[src/rtl/systemizer_mem_host_if.sv]
// systemizer_mem_host_if: host load/unload streams, core RAM port and core run handshake.
interface systemizer_mem_host_if #(parameter int W = 8, parameter int AW = 5);
  logic [W-1:0] host_data;
  logic host_valid;
  logic host_ready;
  logic [W-1:0] out_data;
  logic out_valid;
  logic out_ready;
  logic sys_start;
  logic sys_done;
  logic sys_success;
  logic sys_fail;
  logic rd_en;
  logic [AW-1:0] rd_addr;
  logic [W-1:0] data_out;
  logic wr_en;
  logic [AW-1:0] wr_addr;
  logic [W-1:0] data_in;
  modport master (
    output host_data, host_valid, out_ready, sys_done, sys_success, sys_fail,
           rd_en, rd_addr, wr_en, wr_addr, data_in,
    input  host_ready, out_data, out_valid, sys_start, data_out
  );
  modport slave (
    input  host_data, host_valid, out_ready, sys_done, sys_success, sys_fail,
           rd_en, rd_addr, wr_en, wr_addr, data_in,
    output host_ready, out_data, out_valid, sys_start, data_out
  );
endinterface

[src/rtl/systemizer_mem_host.sv]
// systemizer_mem_host: matrix RAM for the systemizer core plus host load/start/unload sequencing.
module systemizer_mem_host #(
  parameter int L = 8,
  parameter int K = 16,
  parameter int M = 3,
  parameter int BLOCK = 4
) (
  input  logic clk,
  input  logic rst,
  input  logic cmd_load,
  output logic busy,
  output logic result_valid,
  output logic result_success,
  output logic result_fail,
  systemizer_mem_host_if.slave bus
);
  localparam int SW = $clog2(M);
  localparam int W = BLOCK * SW;
  localparam int DEPTH = (L * K) / BLOCK;
  localparam int AW = $clog2(DEPTH);
  localparam logic [AW:0] DEP = (AW + 1)'(DEPTH);
  localparam logic [AW:0] LAST = (AW + 1)'(DEPTH - 1);
  typedef enum logic [2:0] {IDLE, LOAD, RUN, WAIT, UNLOAD} state_t;
  state_t state;
  logic [AW:0] cnt;
  logic [W-1:0] mem [DEPTH];
  logic [W-1:0] out_data, data_out, wdata;
  logic [AW-1:0] waddr;
  logic out_valid, we;
  assign bus.host_ready = state == LOAD;
  assign bus.sys_start = state == RUN;
  assign bus.out_data = out_data;
  assign bus.out_valid = out_valid;
  assign bus.data_out = data_out;
  assign busy = state != IDLE;
  // one write port shared by the host load and the core
  always_comb begin
    we = (state == LOAD && bus.host_valid) ||
         (state == WAIT && bus.wr_en && {1'b0, bus.wr_addr} < DEP);
    waddr = state == LOAD ? cnt[AW-1:0] : bus.wr_addr;
    wdata = state == LOAD ? bus.host_data : bus.data_in;
  end
  always_ff @(posedge clk)
    if (we) mem[waddr] <= wdata;
  always_ff @(posedge clk or posedge rst) begin
    if (rst) begin
      state <= IDLE;
      cnt <= '0;
      out_data <= '0;
      out_valid <= 1'b0;
      data_out <= '0;
      result_valid <= 1'b0;
      result_success <= 1'b0;
      result_fail <= 1'b0;
    end else begin
      if (state == WAIT && bus.rd_en)
        data_out <= {1'b0, bus.rd_addr} < DEP ? mem[bus.rd_addr] : '0;
      case (state)
        IDLE: if (cmd_load) begin
          state <= LOAD;
          cnt <= '0;
          result_valid <= 1'b0;
          result_success <= 1'b0;
          result_fail <= 1'b0;
        end
        LOAD: if (bus.host_valid) begin
          cnt <= cnt + 1'b1;
          if (cnt == LAST) state <= RUN;
        end
        RUN: state <= WAIT;
        WAIT: if (bus.sys_done) begin
          state <= UNLOAD;
          cnt <= '0;
          result_valid <= 1'b1;
          result_success <= bus.sys_success;
          result_fail <= bus.sys_fail;
        end
        // cnt runs one word ahead of out_data: it is the prefetch address
        UNLOAD: if (!out_valid || bus.out_ready) begin
          if (out_valid && cnt == DEP) begin
            out_valid <= 1'b0;
            state <= IDLE;
          end else begin
            out_data <= mem[cnt[AW-1:0]];
            out_valid <= 1'b1;
            cnt <= cnt + 1'b1;
          end
        end
        default: state <= IDLE;
      endcase
    end
  end
endmodule

[src/flat_wrapper.sv]
// flat-port wrapper written by rule: the top's interface ports become plain ports
module systemizer_mem_host_flat 
#(
  parameter int L = 8,
  parameter int K = 16,
  parameter int M = 3,
  parameter int BLOCK = 4
)
  (clk, rst, cmd_load, busy, result_valid, result_success, result_fail, bus_host_data, bus_host_valid, bus_out_ready, bus_sys_done, bus_sys_success, bus_sys_fail, bus_rd_en, bus_rd_addr, bus_wr_en, bus_wr_addr, bus_data_in, bus_host_ready, bus_out_data, bus_out_valid, bus_sys_start, bus_data_out);
  systemizer_mem_host_if #(.W((8)), .AW((5))) bus_i ();
  input  logic clk;
  input  logic rst;
  input  logic cmd_load;
  output logic busy;
  output logic result_valid;
  output logic result_success;
  output logic result_fail;
  input wire logic [$bits(bus_i.host_data)-1:0] bus_host_data;
  input wire logic [$bits(bus_i.host_valid)-1:0] bus_host_valid;
  input wire logic [$bits(bus_i.out_ready)-1:0] bus_out_ready;
  input wire logic [$bits(bus_i.sys_done)-1:0] bus_sys_done;
  input wire logic [$bits(bus_i.sys_success)-1:0] bus_sys_success;
  input wire logic [$bits(bus_i.sys_fail)-1:0] bus_sys_fail;
  input wire logic [$bits(bus_i.rd_en)-1:0] bus_rd_en;
  input wire logic [$bits(bus_i.rd_addr)-1:0] bus_rd_addr;
  input wire logic [$bits(bus_i.wr_en)-1:0] bus_wr_en;
  input wire logic [$bits(bus_i.wr_addr)-1:0] bus_wr_addr;
  input wire logic [$bits(bus_i.data_in)-1:0] bus_data_in;
  output wire logic [$bits(bus_i.host_ready)-1:0] bus_host_ready;
  output wire logic [$bits(bus_i.out_data)-1:0] bus_out_data;
  output wire logic [$bits(bus_i.out_valid)-1:0] bus_out_valid;
  output wire logic [$bits(bus_i.sys_start)-1:0] bus_sys_start;
  output wire logic [$bits(bus_i.data_out)-1:0] bus_data_out;
  assign bus_i.host_data = bus_host_data;
  assign bus_i.host_valid = bus_host_valid;
  assign bus_i.out_ready = bus_out_ready;
  assign bus_i.sys_done = bus_sys_done;
  assign bus_i.sys_success = bus_sys_success;
  assign bus_i.sys_fail = bus_sys_fail;
  assign bus_i.rd_en = bus_rd_en;
  assign bus_i.rd_addr = bus_rd_addr;
  assign bus_i.wr_en = bus_wr_en;
  assign bus_i.wr_addr = bus_wr_addr;
  assign bus_i.data_in = bus_data_in;
  assign bus_host_ready = bus_i.host_ready;
  assign bus_out_data = bus_i.out_data;
  assign bus_out_valid = bus_i.out_valid;
  assign bus_sys_start = bus_i.sys_start;
  assign bus_data_out = bus_i.data_out;
  systemizer_mem_host #(.L(L), .K(K), .M(M), .BLOCK(BLOCK)) u_core (.clk(clk), .rst(rst), .cmd_load(cmd_load), .busy(busy), .result_valid(result_valid), .result_success(result_success), .result_fail(result_fail), .bus(bus_i));
endmodule
[config.mk]
export PLATFORM = asap7
export DESIGN_NAME = systemizer_mem_host_flat
export DESIGN_NICKNAME = d
export VERILOG_FILES = /design/src/rtl/systemizer_mem_host_if.sv /design/src/rtl/systemizer_mem_host.sv /design/src/flat_wrapper.sv
export SDC_FILE = /design/constraint.sdc
export NUM_CORES = 1
export LEC_CHECK = 0
export ABC_AREA = 1
export ABC_CLOCK_PERIOD_IN_PS = 470
export BUFFER_PORTS_ARGS = -buffer_cell BUFx4_ASAP7_75t_R
export CORE_UTILIZATION = 45
export CORNER = WC
export DETAILED_ROUTE_END_ITERATION = 10
export GPL_TIMING_DRIVEN = 1
export PLACE_DENSITY = 0.71
export SLEW_MARGIN = 20
export SYNTH_ARGS = -nofsm -noshare
export SYNTH_HDL_FRONTEND = slang
export SYNTH_SLANG_ARGS = --single-unit
[constraint.sdc]
# times in ps, capacitances in fF
create_clock -name clk -period 470 [get_ports clk]
set_input_delay 94 -clock clk [delete_from_list [all_inputs] [get_ports clk]]
set_output_delay 94 -clock clk [all_outputs]
set_load 3 [all_outputs]
==> Word level (Yosys, flattened, before mapping) <==
Memory sizes are Yosys's and may differ from the RTL's. A register that Yosys moved wholly into a read port is not among the register bits.
Cells that the tools add are included.
{ "op_classes": {"bitwise": 1, "shifts": 0, "n_mux": 25, "n_reduce_logical": 16, "multipliers": 0, "div": 0, "addsub": 1, "order_cmp": 0, "n_eq_ne": 13} }
{ "ops": {"columns": ["op", "count"], "rows": [
  ["$mux W6", 5],
  ["$pmux W6 S4", 1],
  ["$mux W3", 6],
  ["$pmux W3 S5", 1],
  ["$reduce_and A6 Y1", 2],
  ["$mux W8", 1],
  ["$ne A2 B2 Y1 const B", 4],
  ["$mux W1", 7],
  ["$add A6 B1 Y6 const B", 1],
  ["$eq A3 B2 Y1 const B", 2],
  ["$eq A6 B5 Y1 const B", 1],
  ["$eq A6 B6 Y1 const B", 1],
  ["$ne A2 B1 Y1 const B", 3],
  ["$pmux W1 S2", 3],
  ["$reduce_and A3 Y1", 2],
  ["$mux W5", 1],
  ["$logic_and A1 B1 Y1", 4],
  ["$reduce_bool A4 Y1", 1],
  ["$eq A3 B1 Y1 const B", 1],
  ["$eq A3 B3 Y1 const B", 1],
  ["$logic_not A3 Y1", 1],
  ["$reduce_bool A3 Y1", 1],
  ["$logic_or A1 B1 Y1", 2],
  ["$reduce_and A2 Y1", 1],
  ["3 further kinds", 3]
]} }
{ "totals": {"n_memories": 1, "ram_bits": 256, "latchBits": 0, "in_bits": 36, "romBits": 0, "ff_bits": 13} }
{ "mem_list": {"columns": ["name", "depth", "width", "rd", "rd_clocked_by_memory_dff", "write_ports", "line", "text"], "rows": [
  ["u_core.mem", 32, 8, 2, 2, 1, "systemizer_mem_host.sv:26", "logic [W-1:0] mem [DEPTH];"]
]} }

==> Longest topological paths before layout <==
Gate-level depths: netlist of run 1.
{ "logic_depth": {"word_depth": 5, "depth_mapped": 13, "depth_no_buf": 10} }

==> Least setup slack after synthesis of run 1 <==
No wires, ideal clock.
{ "synth_path": {"path_type": "register to register", "from": "register u_core.state[0]", "to": "memory u_core.mem[16][0]", "arrival_ps": 502.5, "stages_incl_launch_ff": 11, "setup_time_ps": 30.0, "setup_slack_ps": -62.6, "synth_period_minus_slack_ps": 532.6, "cell_sequence": "DFFASRHQNx1 INVx2 AND3x1 BUFx6f OA21x2 BUFx6f INVx2 NAND2x1 BUFx2 OAI21x1 NAND2x1"} }
{ "synth_via": {"elab_chain_len": 5, "word_cells_on_any_way": 9, "cone_classes": "eq/ne (2); mux (4); reduce/logical (3)"} }
{ "synth_rtl": {"columns": ["item", "line", "text"], "rows": [
  ["start, declared", "systemizer_mem_host.sv:24", "state_t state;"],
  ["start signal, assigned", "systemizer_mem_host.sv:47", "state <= IDLE;"],
  ["start signal, assigned", "systemizer_mem_host.sv:60", "state <= LOAD;"],
  ["start signal, assigned", "systemizer_mem_host.sv:68", "if (cnt == LAST) state <= RUN;"],
  ["$eq A3 B1 Y1 *", null, null],
  ["net bus_host_ready", "flat_wrapper.sv:29", "output wire logic [$bits(bus_i.host_ready)-1:0] bus_host_ready;"],
  ["$logic_and A1 B1 Y1", "systemizer_mem_host.sv:38", "we = (state == LOAD && bus.host_valid) ||"],
  ["$logic_or A1 B1 Y1", "systemizer_mem_host.sv:38", null],
  ["$mux W1", "systemizer_mem_host.sv:44", "if (we) mem[waddr] <= wdata;"],
  ["$mux W1 (implied by the code)", "systemizer_mem_host.sv:44", null],
  ["end, declared", "systemizer_mem_host.sv:26", null]
]} }
The timed path passes the listed nets; every way through them passes the cells marked *.

==> Worst setup path in the final report of run 1 <==
{ "layout_path": {"from": "register u_core.state[2]", "to": "memory u_core.mem[25][1]"} }
{ "layout_via": {"elab_chain_len": 5, "word_cells_on_any_way": 9, "cone_classes": "eq/ne (2); mux (4); reduce/logical (3)"} }
{ "layout_rtl": {"columns": ["item", "line"], "rows": [
  ["$eq A3 B1 Y1 or $eq A3 B2 Y1 (tied branches)", null],
  ["$logic_and A1 B1 Y1 (on tied branches)", "systemizer_mem_host.sv:38, systemizer_mem_host.sv:39"],
  ["$logic_or A1 B1 Y1", "systemizer_mem_host.sv:38"],
  ["$mux W1", "systemizer_mem_host.sv:44"],
  ["$mux W1 (implied by the code)", "systemizer_mem_host.sv:44"]
]} }
Several ways; a longest one is shown, not always the timed one.

==> impl_metrics.yaml, run 1 <==
drt:
  detail_route.drc_violations: 0
  drt-pass1-iter-count: 4
  final_antenna_net_count: 0
  via_count: 24600
  drt_iter0_markers: 372
  drt-wirelength-per-cell_um: 2.92
  avgViaCountPerCell: 7.96
  wl_um: 9000
power_and_ir_drop:
  finalPower_uw: 3730
  peakVddDrop_mv: 6.56
  cellLeakagePower_uw: 4.77
  cellPowerDensity_mw_per_mm2: 9800
cts:
  clockRootBuffer: "BUFx8"
  clk-insertion-delay-late_ps: 130
  cts_max_level: 1
  clk_path_buf_depth: 3
  cts.sinks: 285
  clkTransAtPathRegs_ps: 24
  tritoncts: "built"
  numCtsBuffers: 19
setup_path:
  worstSetupEndpointType: "flip-flop"
  timing.rr.end: "u_core.mem[25][1]"
  timing.reg2reg.worst_path_depth: 10
  cpLargestDelayFamily: "simple AND/OR/NAND/NOR gates"
  cp.buffers_inverters: 3
  setup.worst_path.start_class: "flip-flop"
  total_number_of_cells_along_the_worst_setup_path: 10
  cp_slowest_stage_delay_ps: 107
  crit_end: "u_core.mem[25][1]"
  worst_path_max_delay_cell: "DFFASRHQNx1"
  path_max_fanout: 9
  worst_setup_path_startpoint: "u_core.state[2]"
  worstPathCellList: "BUFx3 > AND3x4 > NAND2x1 > NAND2x2 > NAND2x2 > NOR2x1 > BUFx10 > BUFx12f > AO21x1 > NAND2x1"
  worst_r2r_startpoint: "u_core.state[2]"
  r2r_slack_ps: -55
  timing.critical_path.arrival_ps: 624
  worstPathRequired_ps: 570
  critical_path_class: "flip-flop to flip-flop"
placed_design:
  gp_congestion: 0.603
  buffer_ports.inserted: 58
  dp_hpwl_um: 5970
sta:
  clock.fmax_mhz: 1910
  min_period_ps: 525
  slew_violations: 0
  final.setup.worst_slack_ps: -54.6
  worst_slew_pin_slew_ps: 211
  relSlewSlack_pct: 34.2
  number_of_hold_violations_in_the_final_report: 0
  final.setup_skew_ps: 13.3
  post-route-period-util_pct: 112
  grt_setup_unrepaired: "true"
  setup_viol_count_final: 259
final_layout:
  area_delta_synth_final_pct: 17.8
  final_layout_size_suffix_gt1_share_pct: 24.0
  final_net_count: 2861
  fin_util_pct: 53.3
  antennaDiodeCount: 0
synthesis:
  yosysUniqueCellTypes: 32
  yosysSeqAreaShare_pct: 26.5
  post_synth_design_cell_area_sq_um: 324
  synth_top_cells_by_area: "DFFHQNx1 23%, OAI21x1 15%, NAND3x1 13%, NAND2x1 11%, AOI211x1 5.2%"
  yosys_warnings: 1
  synth_seq_cells: 285
  syn-instance-count: 2649
  synthDominantCellAreaShare_pct: 23.1
  ys_dominant_reg_cell: "DFFHQNx1"
  synth-async-reset-ratio_pct: 10.2
  avgSynthCellArea_sq_um: 0.122
  post-synth-top-area-cell: "DFFHQNx1"
die:
  die_area_sq_um: 831
  placeable_area_sq_um: 716
  die_w_um: 28.8
  top_level_ports: 59
  fp.dieH_um: 28.8
  initial_utilization_pct: 45.2
  row_count: 99
global_routing:
  grt_pass1_vias: 22200
  globalRoute.totalOverflow: 0
  first_pass_grt_wire_length_um: 12900
  grt_start_max_net_pins: 31
  globalRouteTotalUtil_pct: 12.5
worst_hold_path:
  worst_hold_startpoint: "bus_sys_fail"
  timing.hold.worst.class: "input pin to flip-flop"
run_status:
  failed_checks: "setup timing"
  run_status: "finished, violations left"
flow_run:
  cap_viol_max_count: 0
## cell usage after synthesis (5+ instances only)
cell	number
BUFx6f	13
BUFx4	19
NAND2x1	396
NOR2x2	5
BUFx3	51
BUFx2	162
DFFHQNx1	256
BUFx4f	7
DFFASRHQNx1	29
OAI21x1	424
AND3x1	16
AOI211x1	96
INVx2	11
OA21x2	48
NOR2x1	190
AND2x2	103
OR3x1	12
AO21x1	133
AOI21x1	104
NAND3x1	264
INVx1	288
## sequential cells by signal, indices dropped and copies added, names as in the netlist
signal	count
u_core.result_valid	1
u_core.result_success	1
u_core.bus.out_valid	1
u_core.mem	256
u_core.result_fail	1
u_core.bus.data_out	8
u_core.bus.out_data	8
u_core.cnt	6
u_core.state	3
## where the power goes
| part | internal (uW) | total (uW) | switching [uW] |
|---|---|---|---|
| Combinational | 910 | 2290 | 1380 |
| Sequential | 870 | 996 | 125 |
| Clock | 240 | 449 | 209 |
## routing by layer
metal / routed length (um) / vias up / GRT usage, %
M1: - / 8897 / -
M2: 2960 / 13700 / 28.9
M3: 4540 / 1846 / 26.5
M4: 1270 / 145 / 2.88
M5: 230 / 2 / 1.88
M6: 0 / 0 / 0
M7: 0 / - / 0
## layout by cell type (no fill, tap or decap), types with 10 or more instances in the layout
| master | count |
|---|---|
| NAND2x2 | 18 |
| AND2x2 | 103 |
| BUFx10 | 13 |
| AOI21x1 | 104 |
| NAND3x1 | 220 |
| TIEHIx1 | 29 |
| AOI211x1 | 96 |
| NOR2x1 | 185 |
| DFFHQNx1 | 256 |
| BUFx3 | 47 |
| BUFx6f | 104 |
| OAI21x1 | 424 |
| DFFASRHQNx1 | 29 |
| NOR2x2 | 10 |
| BUFx4f | 12 |
| AO21x1 | 125 |
| NAND2x1 | 382 |
| OA21x2 | 48 |
| AND3x1 | 12 |
| INVx1 | 274 |
| INVx2 | 11 |
| NAND3x2 | 44 |
| BUFx16f | 16 |
| OR3x1 | 12 |
| BUFx2 | 69 |
| BUFx4 | 55 |
| BUFx12f | 79 |
## area by class of cell
class | instances | area [sq um]
Fill cell | 3223 | 335
Multi-Input combinational cell | 1811 | 211
Sequential cell | 285 | 85.6
Timing Repair Buffer | 379 | 54.6
Inverter | 299 | 14.1
Tap cell | 248 | 7.23
Clock buffer | 29 | 6.95
Tie cell | 29 | 1.27
Clock inverter | 3 | 0.204
Timing Repair inverter | 1 | 0.190
## repair_timing
action                                 in CTS  in global routing
setup endpoints to repair                 267                274
hold buffers                                0                  1
gates resized for setup                   216                162
pin swaps                                  71                 90
cloned                                     23                 17
endpoints found under the hold margin       0                  6
setup buffers                              30                 23
## worst min-delay path by stage
stage                                       end  slack [ps]  cells after the start
after floorplan               u_core.mem[25][1]          90                      2
after global placement        u_core.mem[25][3]          94                      2
after detailed placement      u_core.mem[25][3]          93                      2
after CTS                    u_core.result_fail           4                      2
after global routing      u_core.result_success         0.7                      2
final                        u_core.result_fail           7                      2
## logic make-up (layout without fill, tap and decap cells)
| group | Yosys count | count (layout) | share of synthesized area (%) |
|---|---|---|---|
| xor+xnor | 2 | 2 | 0.0991 |
| other cells | 1 | 29 | 0.0135 |
| compound gates | 808 | 808 | 29.5 |
| flops | 285 | 285 | 26.5 |
| simple gates | 1001 | 1001 | 33.4 |
| buf+inv | 552 | 711 | 10.6 |
## per-stage QoR
| stage | instances | TNS [ps] | setup WS [ps] | area (sq um) | hold WS (ps) |
|---|---|---|---|---|---|
| finish | 3084 | -9742 | -54.6 | 381 | 7.41 |
| global route | 3084 | -12598 | -64.1 | 381 | 0.698 |
| CTS | 3051 | -7002 | -37.3 | 369 | 4.38 |
| detailed placement | 2968 | -10151 | -53.4 | 344 | 92.9 |
| global placement | 2968 | -9277 | -54.3 | 344 | 93.6 |
| floorplan | 2677 | -10387 | -45.0 | 328 | 89.8 |
(Power assumes the default switching activity.)
==> inputs of run 2 (changes only) <==
Settings changed: PLACE_DENSITY 0.71 to 0.65.
==> run 2 against run 1 <==
  * The run still ends with setup timing unresolved
  * Wire length grew 1.7%
  * Clock skew is 1.3 ps lower
  * Design area is 0.96% lower
  * Non-clock buffer count decreased by 8
==> impl_metrics.yaml, run 2 (same netlist as run 1, synthesis figures left out) <==
run_status:
  run_status: "finished, violations left"
  failed_checks: "setup timing"
placed_design:
  dp_hpwl_um: 6070
  placedCellCount: 2977
  gp_congestion: 0.596
  buffer_ports.inserted: 58
  pre_cts_ws_ps: -32.2
drt:
  drt-wirelength-per-cell_um: 2.97
  detail_route.drc_violations: 0
  drt-pass1-iter-count: 4
  via_count: 24600
  drt_iter0_markers: 289
  wl_um: 9150
  final_antenna_net_count: 0
  avgViaCountPerCell: 7.99
sta:
  post-route-period-util_pct: 109
  final.setup.worst_slack_ps: -42.1
  final.setup_skew_ps: 11.9
  setup_viol_count_final: 259
  relSlewSlack_pct: 32.1
  grt_setup_unrepaired: "true"
  slew_violations: 0
  worst_slew_pin_slew_ps: 217
  min_period_ps: 512
  clock.fmax_mhz: 1950
  final.setup.tns_ps: -7619
  number_of_hold_violations_in_the_final_report: 0
power_and_ir_drop:
  cell_internal_pwr_uw: 2010
  peakVddDrop_mv: 7.07
  switchingPower_uw: 1710
  power.share.sequential_pct: 26.7
  finalPower_uw: 3720
  p_sw_share_pct: 45.9
  p_clk_share_pct: 12.7
  power_frac_comb_pct: 60.6
  cellLeakagePower_uw: 4.63
  cellPowerDensity_mw_per_mm2: 9850
setup_path:
  worstPathRequired_ps: 571
  worst_path_max_delay_cell: "DFFASRHQNx1"
  setup.worst_path.start_class: "flip-flop"
  worstPathCellList: "INVx2 > NOR2x2 > NAND2x2 > NAND2x2 > NAND2x2 > BUFx6f > NOR3x2 > BUFx6f > BUFx12f > AO21x1 > NAND2x1"
  r2r_slack_ps: -42
  timing.critical_path.arrival_ps: 613
  cp_slowest_stage_delay_ps: 110
  most_common_cell_type_on_the_critical_path: "NAND2x2"
  path_max_fanout: 21
  critical_path_class: "flip-flop to flip-flop"
  worstSetupEndpointType: "flip-flop"
die:
  row_count: 99
  die_w_um: 28.8
  initial_utilization_pct: 45.2
  die_area_sq_um: 831
  fp.dieH_um: 28.8
  top_level_ports: 59
  placeable_area_sq_um: 716
final_layout:
  antennaDiodeCount: 0
  layout_commonest_cell: "OAI21x1"
  largest_register: "u_core.mem"
  most-common-layout-cells: "424 x OAI21x1, 380 x NAND2x1, 276 x INVx1"
  final_net_count: 2854
  final-instance-count-excl-fill: 3078
  largest_registers: "u_core.mem x256, u_core.bus.data_out x8, u_core.bus.out_data x8"
  largest_reg_flops: 256
  multiInputGateArea_sq_um: 212
  fin_util_pct: 52.7
  fillerInstances: 3464
  final_layout_size_suffix_gt1_share_pct: 23.9
  register_area_sq_um: 85.6
  area_delta_synth_final_pct: 16.7
cts:
  clk-insertion-delay-late_ps: 129
  cts.sinks: 285
  clockRootBuffer: "BUFx8"
  clk_path_buf_depth: 3
  numCtsBuffers: 19
  tritoncts: "built"
  hold_buf_cts: 0
  cts_max_level: 1
  clkTransAtPathRegs_ps: 22
worst_hold_path:
  timing.hold.worst.class: "input pin to flip-flop"
global_routing:
  globalRouteTotalUtil_pct: 12.9
  first_pass_grt_wire_length_um: 13200
  globalRoute.totalOverflow: 0
  grt_start_max_net_pins: 37
  grt_pass1_vias: 21800
flow_run:
  cap_viol_max_count: 0
==> run 2: changes by cell type in the layout (fill, tap and decap cells not counted), moves of 4 or more <==
cell     before  now
BUFx12f      79   56
BUFx4f       12   21
BUFx10       13    6
BUFx6f      104  111
BUFx3        47   52
BUFx5         9   13
INVx8         1    5
NAND3x1     220  216
NAND3x2      44   48
==> run 2: timing repair <==
action,CTS,global route
gates resized for setup,274,72
gates cloned,22,7
setup buffers,19,24
pin swaps,89,73
setup endpoints to repair,260,266
==> run 2: path summary, 6_finish.rpt <==
kind	from	cells after the start	endpoint
max in group asynchronous	rst	3	u_core.bus.data_out[5]
max	u_core.state[2]	11	u_core.mem[25][3]
min	bus_out_ready	3	u_core.bus.out_valid
min reg2reg	u_core.mem[25][1]	2	u_core.mem[25][1]
max reg2reg	u_core.state[2]	11	u_core.mem[25][3]
min in group asynchronous	rst	2	u_core.cnt[4]
==> run 2: metal layers <==
metal / wire length, um / share of wire, % / vias to the layer above / track usage (%)
M2: 3170 / 35 / 13800 / 30.5
M4: 1170 / 13 / 138 / 2.30
M1: - / - / 8879 / -
M3: 4600 / 50 / 1765 / 27.4
M7: 0 / 0 / - / 0
M6: 3 / 0.033 / 0 / 0
M5: 208 / 2.3 / 2 / 2.20
==> run 2: power groups by stage <==
| stage | registers [uW] | logic (uW) | clock network [uW] |
|---|---|---|---|
| after global placement | 1010 | 1930 | 0 |
| after detailed placement | 1020 | 1950 | 0 |
| after global routing | 1000 | 2330 | 487 |
| after floorplan | 992 | 1580 | 0 |
| after CTS | 995 | 2170 | 471 |
| final | 994 | 2250 | 471 |
==> run 2: layout make-up <==
class | count | share of cell area, %
Multi-Input combinational cell | 1811 | 56.0
Sequential cell | 285 | 22.7
Timing Repair Buffer | 371 | 13.2
Inverter | 299 | 3.72
Clock buffer | 31 | 1.98
Tap cell | 248 | 1.92
Tie cell | 29 | 0.336
Timing Repair inverter | 2 | 0.0772
Clock inverter | 2 | 0.0463
==> run 2: per-stage QoR <==
step           hold slack (ps)  area (sq um)
2_1_floorplan             89.8           328
3_3_place_gp              92.7           345
3_5_place_dp              93.0           345
4_1_cts                   6.41           371
5_1_grt                   6.64           378
6_report                  11.8           378
==> run 2: worst max-delay path, delay by kind of cell (launching register included) <==
kind,cells,cell delay [ps]
AOI/OAI and AO/OA,1,48
DFF,1,110
and+or+nand+nor,6,160
buffers and inverters,4,144
==> inputs of run 3 (changes only) <==
Settings changed: CORE_UTILIZATION 45 to 58, PLACE_DENSITY 0.65 to 0.8.
==> run 3 against run 2 <==
  * The run still ends with setup timing unresolved
  * Design area fell by 1.9%
  * Sequential share of layout area rose by 0.43 points
  * Setup slack worse by 16 ps
  * Sequential power about the same
  * Clock power shrank 1%
  * Clock-buffer cell count down 2
  * Power decreased by 2.7%
  * Clock skew increased by 3.5 ps
  * Wire length is 2.9% lower
  * Largest power group unchanged
  * Combinational power down 4%
  * Highest routed layer is now M7
  * Maximum frequency shrank 2.9%
==> impl_metrics.yaml, run 3 (same netlist as run 1, synthesis figures left out) <==
cts:
  numCtsBuffers: 19
  clk_path_buf_depth: 3
  cts_max_level: 1
  cts.sinks: 285
  clkTransAtPathRegs_ps: 24
  clockRootBuffer: "BUFx8"
  clk-insertion-delay-late_ps: 133
  tritoncts: "built"
setup_path:
  setup.worst_path.start_class: "flip-flop"
  worst_path_max_delay_cell: "DFFASRHQNx1"
  worstPathRequired_ps: 578
  worst_r2r_startpoint: "u_core.state[2]"
  most_common_cell_type_on_the_critical_path: "BUFx6f"
  timing.critical_path.arrival_ps: 636
  worstSetupEndpointType: "flip-flop"
  worstPathCellList: "AND3x1 > BUFx6f > BUFx6f > NAND2x1 > OA21x2 > INVx5 > NAND2x2 > BUFx6f > BUFx12f > OAI21x1 > NAND2x1"
  r2r_slack_ps: -58
  timing.rr.end: "u_core.mem[2][0]"
  cpLargestDelayFamily: "buffers and inverters"
  critical_path_class: "flip-flop to flip-flop"
  path_max_fanout: 7
  timing.reg2reg.worst_path_depth: 11
  cp.buffers_inverters: 5
  cp_slowest_stage_delay_ps: 113
placed_design:
  buffer_ports.inserted: 58
  dp_hpwl_um: 5730
  gp_congestion: 0.606
  pre_cts_ws_ps: -41.4
final_layout:
  final_layout_size_suffix_gt1_share_pct: 22.3
  largest_register: "u_core.mem"
  register_area_sq_um: 85.6
  layout_commonest_cell: "OAI21x1"
  multiInputGateArea_sq_um: 207
  largest_registers: "u_core.mem x256, u_core.bus.data_out x8, u_core.bus.out_data x8"
  final_net_count: 2840
  largest_reg_flops: 256
  area_delta_synth_final_pct: 14.5
  most-common-layout-cells: "424 x OAI21x1, 385 x NAND2x1, 275 x INVx1"
  antennaDiodeCount: 0
  fillerInstances: 2328
sta:
  min_period_ps: 528
  final.setup.tns_ps: -10126
  final.setup_skew_ps: 15.5
  setup_viol_count_final: 267
  number_of_hold_violations_in_the_final_report: 0
  clock.fmax_mhz: 1900
  grt_setup_unrepaired: "true"
  relSlewSlack_pct: 33.1
  post-route-period-util_pct: 112
  worst_slew_pin_slew_ps: 214
  final.setup.worst_slack_ps: -57.7
  slew_violations: 0
power_and_ir_drop:
  peakVddDrop_mv: 4.97
  cellLeakagePower_uw: 4.65
  cellPowerDensity_mw_per_mm2: 9770
flow_run:
  cap_viol_max_count: 0
die:
  placeable_area_sq_um: 553
  die_w_um: 25.6
  initial_utilization_pct: 58.5
  row_count: 87
  fp.dieH_um: 25.6
  top_level_ports: 59
  die_area_sq_um: 657
global_routing:
  globalRouteTotalUtil_pct: 15.7
  grt_start_max_net_pins: 37
  globalRoute.totalOverflow: 0
  first_pass_grt_wire_length_um: 12700
  grt_pass1_vias: 22200
drt:
  detail_route.drc_violations: 0
  via_count: 24900
  final_antenna_net_count: 0
  drt-pass1-iter-count: 6
  wl_um: 8890
  drt-wirelength-per-cell_um: 2.97
  avgViaCountPerCell: 8.32
  drt_iter0_markers: 464
worst_hold_path:
  min_delay_path_depth: 2
  hold_end: "u_core.result_fail"
  worst_hold_startpoint: "bus_sys_fail"
  timing.hold.worst.class: "input pin to flip-flop"
run_status:
  failed_checks: "setup timing"
  run_status: "finished, violations left"
## run 3: layer usage
| metal | track usage (%) | vias up | wire length (um) |
|---|---|---|---|
| M7 | 0.224 | - | 15 |
| M6 | 0 | 4 | 2 |
| M5 | 2.91 | 6 | 233 |
| M4 | 3.63 | 209 | 1480 |
| M3 | 33.7 | 2261 | 4540 |
| M2 | 35.4 | 13500 | 2620 |
| M1 | - | 8875 | - |
## run 3: power breakdown
part | internal, uW | switching (uW)
registers | 870 | 123
logic | 840 | 1320
clock network | 247 | 218
## run 3: worst max-delay path by stage
stage,start,endpoint,cells after the start
6_report,u_core.state[2],u_core.mem[2][0],11
5_1_grt,u_core.state[2],u_core.mem[30][2],12
4_1_cts,u_core.state[2],u_core.mem[28][7],10
3_5_place_dp,u_core.state[0],u_core.mem[20][4],11
3_3_place_gp,u_core.state[0],u_core.mem[20][4],11
2_1_floorplan,u_core.state[0],u_core.mem[14][0],10
## run 3: final cells by class
cell class                 instances  area share (%)
inverter                         299            3.77
tap                              174            1.37
tie                               29           0.342
timing repair buffer             358            13.3
clock buffer                      29            1.90
multi-input combinational       1811            55.9
timing repair inverter             1          0.0866
sequential                       285            23.1
clock inverter                     5           0.193
## run 3: timing repair
| item | in CTS | in global routing |
|---|---|---|
| setup endpoints to repair | 259 | 268 |
| gates resized for setup | 174 | 105 |
| hold endpoints to repair | 0 | 6 |
| setup buffers | 18 | 26 |
| pin swaps | 49 | 45 |
| gates cloned | 16 | 9 |
| hold buffers | 0 | 1 |
## run 3: through the flow
| step | instance area (sq um) | hold WS, ps | power (uW) | util (%) | std cells |
|---|---|---|---|---|---|
| global route | 371 | 2.53 | 3700 | 67.0 | 2991 |
| detailed placement | 343 | 94.1 | 2920 | 62.0 | 2893 |
| floorplan | 328 | 89.8 | 2570 | - | 2677 |
| finish | 371 | 6.49 | 3620 | 67.0 | 2991 |
| global placement | 343 | 92.3 | 2890 | 62.0 | 2893 |
| CTS | 363 | 4.02 | 3490 | 65.6 | 2961 |
